===== src/rtl/carfield_l2_port_sched.sv =====
// rtl/carfield_l2_port_sched.sv - shares two L2 ports among NumReq requesters with per-port round-robin
module carfield_l2_port_sched #(
    parameter int unsigned          NumReq    = 4,
    parameter int unsigned          AddrWidth = 48,
    parameter int unsigned          DataWidth = 64,
    parameter logic [AddrWidth-1:0] Port0Base = 'h7800_0000,
    parameter logic [AddrWidth-1:0] PortSize  = 'h0002_0000,
    localparam int unsigned         OffW      = $clog2(PortSize)
) (
    input  logic                                clk_i,
    input  logic                                rst_ni,
    input  logic [NumReq-1:0]                   req_valid_i,
    output logic [NumReq-1:0]                   req_ready_o,
    input  logic [NumReq-1:0][AddrWidth-1:0]    req_addr_i,
    input  logic [NumReq-1:0]                   req_we_i,
    input  logic [NumReq-1:0][DataWidth-1:0]    req_wdata_i,
    output logic [NumReq-1:0]                   rsp_valid_o,
    output logic [NumReq-1:0]                   rsp_err_o,
    output logic [DataWidth-1:0]                rsp_rdata_o,
    output logic [1:0]                          port_req_o,
    input  logic [1:0]                          port_gnt_i,
    output logic [1:0][OffW-1:0]                port_addr_o,
    output logic [1:0]                          port_we_o,
    output logic [1:0][DataWidth-1:0]           port_wdata_o,
    input  logic [1:0]                          port_rvalid_i,
    input  logic [1:0][DataWidth-1:0]           port_rdata_i
);
    localparam int unsigned IdxW = $clog2(NumReq);
    localparam logic [AddrWidth-1:0] P1Base = Port0Base + PortSize;
    localparam logic [AddrWidth-1:0] P1End  = P1Base + PortSize;
    localparam logic [1:0][AddrWidth-1:0] Base = {P1Base, Port0Base};

    typedef enum logic [1:0] {IDLE, REQ, WAIT} state_e;

    state_e [1:0]                state_q, state_d;
    logic [1:0][IdxW-1:0]        rr_ptr_q, idx_q, win_idx;
    logic [1:0]                  win_ok, accept, can_arb, deliver, pend_q;
    logic [1:0][OffW-1:0]        off_d;
    logic [1:0][DataWidth-1:0]   hold_q;
    logic [1:0][NumReq-1:0]      hit;
    logic [NumReq-1:0]           hit_err, busy_q;
    logic                        err_ok, err_pend_q;
    logic [IdxW-1:0]             err_idx, err_idx_q;
    logic [1:0]                  we_q;
    logic [1:0][OffW-1:0]        addr_q;
    logic [1:0][DataWidth-1:0]   wdata_q;

    // Address decode of every non-busy valid requester into port 0, port 1 or error
    always_comb begin
        hit     = '0;
        hit_err = '0;
        for (int i = 0; i < int'(NumReq); i++) begin
            if (req_valid_i[i] && !busy_q[i]) begin
                if (req_addr_i[i] >= Port0Base && req_addr_i[i] < P1Base)
                    hit[0][i] = 1'b1;
                else if (req_addr_i[i] >= P1Base && req_addr_i[i] < P1End)
                    hit[1][i] = 1'b1;
                else
                    hit_err[i] = 1'b1;
            end
        end
    end

    // Round-robin pick per port (descending scan so the first index at/after rr_ptr wins),
    // lowest-index pick for the error path, and the response/ready steering
    always_comb begin
        int j;
        win_ok      = '0;
        win_idx     = '0;
        off_d       = '0;
        err_ok      = 1'b0;
        err_idx     = '0;
        req_ready_o = '0;
        rsp_valid_o = '0;
        rsp_err_o   = '0;
        rsp_rdata_o = '0;
        // Port 0 always drains first; port 1 waits while port 0 holds a response
        deliver[0]  = pend_q[0];
        deliver[1]  = pend_q[1] && !pend_q[0];
        for (int p = 0; p < 2; p++) begin
            for (int i = int'(NumReq) - 1; i >= 0; i--) begin
                j = int'(rr_ptr_q[p]) + i;
                if (j >= int'(NumReq)) j = j - int'(NumReq);
                if (hit[p][IdxW'(j)]) begin
                    win_ok[p]  = 1'b1;
                    win_idx[p] = IdxW'(j);
                end
            end
            off_d[p]   = OffW'(req_addr_i[win_idx[p]] - Base[p]);
            // A port holding an undelivered response stays out of arbitration
            can_arb[p] = (state_q[p] == IDLE) && (!pend_q[p] || deliver[p]);
            accept[p]  = can_arb[p] && win_ok[p];
            if (accept[p]) req_ready_o[win_idx[p]] = 1'b1;
            if (deliver[p]) rsp_valid_o[idx_q[p]] = 1'b1;
        end
        for (int i = int'(NumReq) - 1; i >= 0; i--) begin
            if (hit_err[i]) begin
                err_ok  = 1'b1;
                err_idx = IdxW'(i);
            end
        end
        if (err_ok) req_ready_o[err_idx] = 1'b1;
        if (err_pend_q) begin
            rsp_valid_o[err_idx_q] = 1'b1;
            rsp_err_o[err_idx_q]   = 1'b1;
        end
        if (deliver[0])      rsp_rdata_o = hold_q[0];
        else if (deliver[1]) rsp_rdata_o = hold_q[1];
    end

    // Per-port FSM next state and L2 request strobe
    always_comb begin
        state_d    = state_q;
        port_req_o = '0;
        for (int p = 0; p < 2; p++) begin
            case (state_q[p])
                IDLE: if (accept[p]) state_d[p] = REQ;
                REQ: begin
                    port_req_o[p] = 1'b1;
                    if (port_gnt_i[p]) state_d[p] = WAIT;
                end
                WAIT: if (port_rvalid_i[p]) state_d[p] = IDLE;
                default: state_d[p] = IDLE;
            endcase
        end
    end

    assign port_addr_o  = addr_q;
    assign port_we_o    = we_q;
    assign port_wdata_o = wdata_q;

    // State, captured transaction, response holding registers and busy bits
    always_ff @(posedge clk_i or negedge rst_ni) begin
        if (!rst_ni) begin
            state_q    <= {IDLE, IDLE};
            rr_ptr_q   <= '0;
            idx_q      <= '0;
            addr_q     <= '0;
            we_q       <= '0;
            wdata_q    <= '0;
            pend_q     <= '0;
            hold_q     <= '0;
            busy_q     <= '0;
            err_pend_q <= 1'b0;
            err_idx_q  <= '0;
        end else begin
            state_q <= state_d;
            for (int p = 0; p < 2; p++) begin
                if (accept[p]) begin
                    idx_q[p]    <= win_idx[p];
                    addr_q[p]   <= off_d[p];
                    we_q[p]     <= req_we_i[win_idx[p]];
                    wdata_q[p]  <= req_wdata_i[win_idx[p]];
                    rr_ptr_q[p] <= (win_idx[p] == IdxW'(NumReq - 1)) ? '0 : win_idx[p] + 1'b1;
                end
                if (state_q[p] == WAIT && port_rvalid_i[p]) begin
                    pend_q[p] <= 1'b1;
                    hold_q[p] <= port_rdata_i[p];
                end else if (deliver[p]) begin
                    pend_q[p] <= 1'b0;
                end
            end
            busy_q     <= (busy_q | req_ready_o) & ~rsp_valid_o;
            err_pend_q <= err_ok;
            if (err_ok) err_idx_q <= err_idx;
        end
    end
endmodule


===== config.mk =====
export PLATFORM = asap7
export DESIGN_NAME = carfield_l2_port_sched
export DESIGN_NICKNAME = d
export VERILOG_FILES = /design/src/rtl/carfield_l2_port_sched.sv
export SDC_FILE = /design/constraint.sdc
export NUM_CORES = 1
export LEC_CHECK = 0
export ABC_AREA = 1
export ABC_CLOCK_PERIOD_IN_PS = 597
export BUFFER_PORTS_ARGS = -buffer_cell BUFx2_ASAP7_75t_R
export CAP_MARGIN = 15
export CELL_PAD_IN_SITES_DETAIL_PLACEMENT = 1
export CELL_PAD_IN_SITES_GLOBAL_PLACEMENT = 1
export CORE_ASPECT_RATIO = 0.5
export CORE_UTILIZATION = 42
export CORNER = TC
export DETAILED_ROUTE_END_ITERATION = 8
export PLACE_DENSITY = 0.95
export SLEW_MARGIN = 10
export SYNTH_ARGS = -nofsm -noshare
export SYNTH_HDL_FRONTEND = slang
export SYNTH_SLANG_ARGS = --single-unit

===== constraint.sdc =====
# times in ps, capacitances in fF
create_clock -name clk_i -period 597 [get_ports clk_i]
set_input_delay 89.55 -clock clk_i [delete_from_list [all_inputs] [get_ports clk_i]]
set_output_delay 89.55 -clock clk_i [all_outputs]
set_load 1 [all_outputs]

==> results of run 1 <==
[final timing paths]
check	slack, ps	endpoint	depth (start not counted)
worst max-delay path	15	req_ready_o[3]	15
worst min-delay path	21	hold_q[110]	1
worst max register to register	66	port_wdata_o[36]	16
worst min register to register	62	busy_q[0]	1
max in group asynchronous	392	port_wdata_o[81]	2
min in group clk_i	27	hold_q[42]	2
[cell type report]
cell class / count / area (um2) / share of cell area (%)
Tie cell: 313 / 13.7 / 2.85
Timing Repair Buffer: 898 / 69.6 / 14.5
Multi-Input combinational cell: 1911 / 232 / 48.4
Inverter: 685 / 30.1 / 6.27
Clock buffer: 27 / 9.24 / 1.92
Clock inverter: 7 / 0.773 / 0.161
Tap cell: 201 / 5.86 / 1.22
Sequential cell: 313 / 119 / 24.7
[flip-flops by register name, indices dropped and copies added, names as in the netlist]
signal        count
busy_q            4
err_idx_q         2
err_pend_q        1
hold_q          128
idx_q             4
pend_q            2
port_addr_o      34
port_wdata_o    128
port_we_o         2
rr_ptr_q          4
state_q           4
[layer usage]
layer  vias up  routed length [um]  share of wire (%)
M6           6                   9              0.065
M1       11376                   -                  -
M4         945                1620                 12
M5          12                1450                 11
M3        2721                6690                 49
M2       17945                4010                 29
M7           -                   4              0.029
[power by group through the flow]
stage               logic (mW)  registers [mW]  clock network, mW
floorplan                0.645           0.956                  0
global placement         0.909           0.970                  0
detailed placement       0.931           0.977                  0
CTS                      0.936           0.965              0.606
global route             0.978           0.974              0.624
finish                   0.935           0.965              0.604
[worst max-delay path: stages, from the launching register on]
cell and delay (ps):
DFFASRHQNx1 73, NAND2x1 25, NOR2x1 13, AND2x2 22
AND2x2 27, NAND2x2 18, OAI21x1 21, NAND2x1 27
NAND2x1 25, AOI21x1 30, NAND2x2 21, NAND2x2 22
NOR2x1 20, AOI21x1 19, INVx1 20, BUFx2 25
[cell families after synthesis]
family / count (synthesis) / synth area share (%)
AOI/OAI and AO/OA: 694 / 19.6
xor gates and xnor gates: 2 / 0.0806
buffers and inverters: 889 / 11.9
DFF: 313 / 29.8
other: 1 / 0.0110
and+or+nand+nor: 1215 / 38.6
[timing repair]
action	4_1_cts	5_1_grt
pin swaps	4	2
setup buffers	5	5
setup endpoints to repair	3	3
hold buffers	0	0
gates resized for setup	1	2
[cell usage in the layout, fill, tap and decap left out, types with 64 or more instances in the layout]
| master | Yosys | layout |
|---|---|---|
| TIEHIx1 | 1 | 313 |
| INVx1 | 678 | 677 |
| NAND2x2 | 83 | 86 |
| AOI21x1 | 368 | 368 |
| AO21x1 | 141 | 141 |
| NAND3x1 | 196 | 196 |
| BUFx2 | 155 | 832 |
| DFFASRHQNx1 | 313 | 313 |
| AO22x1 | 64 | 64 |
| NAND2x1 | 160 | 157 |
| OAI21x1 | 110 | 110 |
| NOR2x1 | 482 | 482 |
| NAND3x2 | 74 | 74 |
| NOR3x1 | 179 | 179 |
==> results.json, run 1 <==
{
  "outcome": "finished clean",
  "fillCellCount": 6611,
  "slew_headroom_pct": 17.0,
  "power_frac_comb_pct": 37.3,
  "cp-start-kind": "flip-flop",
  "crit_required_ps": 507,
  "place_ws_ps": 10.3,
  "syn2layout_area_growth_pct": 20.6,
  "whs_ps": 20.5,
  "ant_nets": 0,
  "placedCellCount": 4311,
  "io_pins": 832,
  "worstPathMaxFanout": 3,
  "leakage_nw": 346,
  "routed_via_density": 7.58,
  "yosysMostFrequentCell": "INVx1",
  "crit_start": "busy_q[3]",
  "ys.flop_type": "DFFASRHQNx1",
  "drtIter0Drc": 530,
  "clk_pin_slew_ps": 16,
  "die_area_um2": 1080,
  "diodes": 0,
  "syn_inst": 3114,
  "grt_use_m4_pct": 4.46,
  "synth_top_area_share_pct": 29.8,
  "worst_slack_ps": 15.3,
  "ys_warn_count": 1,
  "postLayoutCellArea_um2": 480,
  "die_y_um": 23.8,
  "synth_area_um2": 398,
  "die_x_um": 45.5,
  "drive_gt1_share_pct": 27.1,
  "synth_commonest_cells": "678 x INVx1, 482 x NOR2x1, 368 x AOI21x1",
  "hold_viol_final": 0,
  "rr_startpoint": "busy_q[3]",
  "ys_seq_area_share_pct": 29.8,
  "grt_start_max_net_pins": 112,
  "grtUsagem2_pct": 29.2,
  "post_dp_cell_area_um2": 469,
  "drt-pass1-iter-count": 4,
  "clock-sinks": 313,
  "fin_tns_setup_ps": 0,
  "finalPower_mw": 2.50,
  "p_sw_mw": 0.850,
  "clk_latency_ps": 80,
  "sw_frac_of_total_pct": 34.0,
  "drcViolationCount": 0,
  "ys_types": 31,
  "layout_min_cycle_time_ps": 582,
  "grtUsagem3_pct": 31.0,
  "skew_ps": 7.05,
  "end_kind": "primary output",
  "gp_congestion": 0.619,
  "final-max-slew-violation-count": 0,
  "cap_viol_max_count": 0,
  "synth_top_cell_by_area": "DFFASRHQNx1",
  "power_frac_clock_pct": 24.1,
  "powerDensity_nw_per_um2": 5210,
  "utilization_pct": 51.2,
  "cts_tree": "built",
  "worst_pin_slew_ps": 266,
  "async_reset_ff_share_pct": 100,
  "finalCritPeriodShare_pct": 97.4,
  "cp.arrival_ps": 492,
  "hpwlAfterDp_mm": 10.3,
  "final_cells": 4355,
  "grt_pass1_wl_mm": 19.6,
  "grt_pass1_vias": 32371,
  "htreeDepth": 1,
  "cts_buffers": 19,
  "layout.nets": 4731,
  "clockRootBuffer": "BUFx16f",
  "internal_power_mw": 1.65,
  "synth_area_per_cell_um2": 0.128,
  "busiest_layer": "M3",
  "numPortBuffers": 831,
  "setup_viol": 0,
  "critPathKind": "flip-flop to primary output",
  "start_util_pct": 42.4,
  "grtUsageTotal_pct": 14.8,
  "postRouteWirelength_mm": 13.8,
  "seq_power_share_pct": 38.5,
  "core_area_um2": 939,
  "ir_worst_vdd_v": 0.00326,
  "rows": 80,
  "cts_buffer_depth": 3,
  "grt_overflow": 0,
  "fmax_mhz": 1720,
  "synth_seq_cells": 313,
  "wl_per_cell_um": 3.16,
  "synthTopCellsByArea": "DFFASRHQNx1 30%, AOI21x1 11%, NOR2x1 11%",
  "worstHoldPathType": "input port to async pin",
  "num_vias": 33005
}
Power figures use the tool's default switching activity.
==> run 2, diff against run 1 <==
--- a/config.mk
+++ b/config.mk
@@ -12,10 +12,11 @@
 export CELL_PAD_IN_SITES_DETAIL_PLACEMENT = 1
 export CELL_PAD_IN_SITES_GLOBAL_PLACEMENT = 1
 export CORE_ASPECT_RATIO = 0.5
-export CORE_UTILIZATION = 42
+export CORE_UTILIZATION = 30
 export CORNER = TC
 export DETAILED_ROUTE_END_ITERATION = 8
-export PLACE_DENSITY = 0.95
+export MAX_ROUTING_LAYER = M5
+export PLACE_DENSITY = 0.75
 export SLEW_MARGIN = 10
 export SYNTH_ARGS = -nofsm -noshare
 export SYNTH_HDL_FRONTEND = slang
==> run 2 against run 1 <==
Compared with the run above: non-clock buffer count increased by 11; total power increased by 1.1%; largest cell class unchanged; clock power increased by 4.1%.
==> results.json, run 2 (same netlist as run 1, synthesis figures left out) <==
{
  "outcome": "finished clean",
  "die_area_um2": 1490,
  "worst_slack_ps": 18.6,
  "end_kind": "primary output",
  "fmax_mhz": 1730,
  "grt_use_m4_pct": 3.65,
  "num_vias": 32724,
  "ant_nets": 0,
  "place_ws_ps": 22.5,
  "grt_pass1_vias": 31456,
  "fin_tns_setup_ps": 0,
  "drive_gt1_share_pct": 27.4,
  "start_util_pct": 30.2,
  "critPathKind": "flip-flop to primary output",
  "worstHoldPathType": "input port to async pin",
  "leakage_nw": 350,
  "clk_latency_ps": 87,
  "io_pins": 832,
  "ir_worst_vdd_v": 0.00230,
  "grtUsageTotal_pct": 15.0,
  "final_cell_mix": "834 x BUFx2, 676 x INVx1, 482 x NOR2x1",
  "gp_congestion": 0.702,
  "wl_per_cell_um": 3.29,
  "final-max-slew-violation-count": 0,
  "grtUsagem3_pct": 24.3,
  "cap_viol_max_count": 0,
  "setup_viol": 0,
  "routed_via_density": 7.35,
  "grt_overflow": 0,
  "clock-sinks": 313,
  "utilization_pct": 36.8,
  "diodes": 0,
  "htreeDepth": 1,
  "grt_pass1_wl_mm": 20.5,
  "hold_viol_final": 0,
  "die_x_um": 53.5,
  "drtIter0Drc": 455,
  "placedCellCount": 4410,
  "crit_required_ps": 507,
  "skew_ps": 12.6,
  "grt_start_max_net_pins": 96,
  "busiest_layer": "M3",
  "layout_commonest_cell": "BUFx2",
  "rows": 95,
  "core_area_um2": 1320,
  "numPortBuffers": 831,
  "cts_buffer_depth": 3,
  "clk_pin_slew_ps": 20,
  "layout_min_cycle_time_ps": 578,
  "layout.nets": 4743,
  "clockRootBuffer": "BUFx16f",
  "cts_tree": "built",
  "worst_pin_slew_ps": 243,
  "cp.arrival_ps": 489,
  "finalCritPeriodShare_pct": 96.9,
  "whs_ps": 16.8,
  "drt-pass1-iter-count": 4,
  "cts_buffers": 20,
  "syn2layout_area_growth_pct": 21.9,
  "drcViolationCount": 0,
  "worstPathMaxFanout": 7,
  "powerDensity_nw_per_um2": 5210,
  "grtUsagem2_pct": 22.9,
  "cp-start-kind": "flip-flop",
  "postRouteWirelength_mm": 14.7,
  "slew_headroom_pct": 24.2,
  "hpwlAfterDp_mm": 11.2,
  "die_y_um": 27.8,
  "final_cells": 4454
}
==> run 2: routing by layer <==
| metal | vias up | routed length, um |
|---|---|---|
| M7 | - | 0 |
| M6 | 0 | 0 |
| M5 | 0 | 1380 |
| M4 | 893 | 1450 |
| M3 | 2214 | 7090 |
| M2 | 18214 | 4730 |
| M1 | 11403 | - |
==> run 2: timing repair <==
action	in CTS	in global routing
hold buffers	1	0
endpoints found under the hold margin	3	0
cloned	0	1
setup buffers	1	2
pin swaps	0	5
resized for setup	1	5
endpoints found under the setup margin	3	3
==> run 2: final cells by class <==
type                       instances  area (um2)
fill                            8039         835
multi-input combinational       1911         232
sequential                       313         119
timing repair buffer             909        71.2
inverter                         685        30.1
tie                              313        13.7
clock buffer                      28        9.55
tap                              287        8.37
clock inverter                     8        1.44
==> run 2: stage by stage <==
stage | cell area (um2) | total power [mW]
finish | 485 | 2.53
global route | 485 | 2.61
CTS | 484 | 2.54
detailed placement | 472 | 1.91
global placement | 472 | 1.90
floorplan | 412 | 1.60
==> run 2: final timing paths <==
kind | start | to | slack (ps) | depth (start not counted)
hold / removal | rst_ni | hold_q[44] | 17 | 2
setup / recovery | busy_q[3] | req_ready_o[0] | 19 | 15
setup reg to reg | busy_q[3] | port_wdata_o[13] | 62 | 15
max in group asynchronous | rst_ni | hold_q[12] | 347 | 4
hold reg to reg | busy_q[2] | busy_q[2] | 59 | 1
min in group clk_i | port_rdata_i[62] | hold_q[62] | 19 | 2
==> run 2: critical path, cell delays in order (launching register included) <==
cell	delay, ps
DFFASRHQNx1	67
BUFx3	27
AND3x1	17
AND2x2	24
AOI21x1	30
INVx1	29
AOI21x1	17
NOR2x1	24
INVx2	13
OAI21x1	16
NAND2x1	20
NAND2x2	29
AO21x1	36
NOR2x1	19
INVx1	11
BUFx2	22
==> run 2: power by group <==
part | switching (mW) | total [mW] | leakage (nW) | internal (mW)
sequential | 0.136 | 0.963 | 57.7 | 0.828
combinational | 0.464 | 0.939 | 276 | 0.474
clock | 0.266 | 0.629 | 16.3 | 0.364
total | 0.865 | 2.53 | 350 | 1.67
==> run 3, diff against run 2 <==
--- a/config.mk
+++ b/config.mk
@@ -17,6 +17,7 @@
 export DETAILED_ROUTE_END_ITERATION = 8
 export MAX_ROUTING_LAYER = M5
 export PLACE_DENSITY = 0.75
+export RECOVER_POWER = 25
 export SLEW_MARGIN = 10
 export SYNTH_ARGS = -nofsm -noshare
 export SYNTH_HDL_FRONTEND = slang
==> run 3 against run 2 <==
Compared with the run above: the flow now finishes with violations (max-slew violations); total power about the same; via count grew 0.12%; maximum frequency hardly changed; critical path type unchanged; sequential share of layout area about the same; combinational power about the same.
==> results.json, run 3 (same netlist as run 1, synthesis figures left out) <==
{
  "diodes": 0,
  "syn2layout_area_growth_pct": 21.7,
  "slowest_stage": "DFFASRHQNx1",
  "num_vias": 32764,
  "min_path_cells": 2,
  "grt_overflow": 0,
  "clk_latency_ps": 87,
  "io_pins": 832,
  "cap_viol_max_count": 0,
  "clockRootBuffer": "BUFx16f",
  "final-max-slew-violation-count": 124,
  "final_cell_mix": "843 x BUFx2, 676 x INVx1, 482 x NOR2x1",
  "wl_per_cell_um": 3.29,
  "final_cells": 4454,
  "cts_buffers": 20,
  "postRouteWirelength_mm": 14.7,
  "hpwlAfterDp_mm": 11.2,
  "grtUsageTotal_pct": 15.0,
  "gp_congestion": 0.702,
  "die_area_um2": 1490,
  "die_x_um": 53.5,
  "crit_required_ps": 507,
  "worstPathCellList": "BUFx3 -> AND3x1 -> AND2x2 -> AOI21x1 -> INVx1 -> AOI21x1 -> NOR2x1 -> INVx2 -> OAI21x1 -> NAND2x1 -> NAND2x2 -> AO21x1 -> NOR2x1 -> INVx1 -> BUFx2",
  "numPortBuffers": 831,
  "routed_via_density": 7.36,
  "critPathKind": "flip-flop to primary output",
  "cp-start-kind": "flip-flop",
  "drcViolationCount": 0,
  "grt_start_max_net_pins": 96,
  "ir_worst_vdd_v": 0.00230,
  "worstPathMaxFanout": 7,
  "cp.arrival_ps": 488,
  "layout_min_cycle_time_ps": 578,
  "rows": 95,
  "m2_length_mm": 4.69,
  "slowest_delay_ps": 66,
  "clk_pin_slew_ps": 23,
  "placedCellCount": 4410,
  "clock-sinks": 313,
  "htreeDepth": 1,
  "finalPower_mw": 2.53,
  "skew_ps": 12.6,
  "worstHoldPathType": "input port to flip-flop",
  "grt_pass1_vias": 31456,
  "wl_m4_mm": 1.50,
  "wl_m3_mm": 7.09,
  "hold_viol_final": 0,
  "slew_headroom_pct": -18.7,
  "fmax_mhz": 1730,
  "leakage_nw": 348,
  "grt_pass1_wl_mm": 20.5,
  "ant_nets": 0,
  "cts_tree": "built",
  "core_area_um2": 1320,
  "drtIter0Drc": 471,
  "critical_path_cell_count": 15,
  "violations": "max-slew violations",
  "outcome": "finished, violations left",
  "powerDensity_nw_per_um2": 5220,
  "start_util_pct": 30.2,
  "finalCritPeriodShare_pct": 96.8,
  "cp_top_family": "simple AND/OR/NAND/NOR gates",
  "reg2reg_depth": 15,
  "setup_viol": 0,
  "cts_buffer_depth": 3,
  "worst_pin_slew_ps": 380,
  "critPathBufInv": 5,
  "layout_commonest_cell": "BUFx2",
  "end_kind": "primary output",
  "drive_gt1_share_pct": 27.4,
  "die_y_um": 27.8,
  "drt-pass1-iter-count": 5,
  "layout.nets": 4743
}
## run 3: routing by layer
| layer | vias to the layer above | part of all wire, % | track usage, % |
|---|---|---|---|
| M3 | 2278 | 48 | 24.3 |
| M7 | - | 0 | - |
| M5 | 0 | 9.5 | 5.52 |
| M6 | 0 | 0 | - |
| M2 | 18191 | 32 | 22.9 |
| M1 | 11402 | - | - |
| M4 | 893 | 10 | 3.65 |
## run 3: final cells by class
type | count | area [um2]
clock buffer | 28 | 9.55
fill | 8046 | 835
inverter | 685 | 30.1
clock inverter | 8 | 1.44
sequential | 313 | 119
timing repair buffer | 909 | 70.3
tap | 287 | 8.37
multi-input combinational | 1911 | 232
tie | 313 | 13.7
## run 3: timing repair
action / in CTS / in global routing
resized for setup: 1 / 5
hold buffers: 1 / 0
endpoints found under the setup margin: 3 / 3
pin swaps: 0 / 5
endpoints found under the hold margin: 3 / 0
gates cloned: 0 / 1
setup buffers: 1 / 2
## run 3: path summary, 6_finish.rpt
path                       slack, ps          endpoint             start
setup / recovery                  19    req_ready_o[0]         busy_q[3]
hold / removal                    19        hold_q[62]  port_rdata_i[62]
setup reg to reg                  67  port_wdata_o[13]         busy_q[3]
hold reg to reg                   59         busy_q[2]         busy_q[2]
max in group asynchronous        121  port_wdata_o[10]            rst_ni
min in group asynchronous         39        hold_q[48]            rst_ni
## run 3: report_power, final
part           switching (mW)  internal [mW]  total, mW
sequential              0.135          0.828      0.964
combinational           0.463          0.473      0.936
clock                   0.266          0.364      0.630
## run 3: metrics by stage
| step | TNS, ps | cell area, um2 | hold slack (ps) | worst slack [ps] | util [%] |
|---|---|---|---|---|---|
| 6_report | 0 | 485 | 18.9 | 19.1 | 36.7 |
| 5_1_grt | -2.22 | 485 | 13.4 | -1.88 | 36.7 |
| 4_1_cts | 0 | 484 | 12.4 | 5.91 | 36.6 |
| 3_5_place_dp | 0 | 472 | 59.2 | 22.5 | 35.8 |
| 3_3_place_gp | 0 | 472 | 57.4 | 31.3 | 35.8 |
| 2_1_floorplan | 0 | 412 | 54.7 | 62.4 | - |
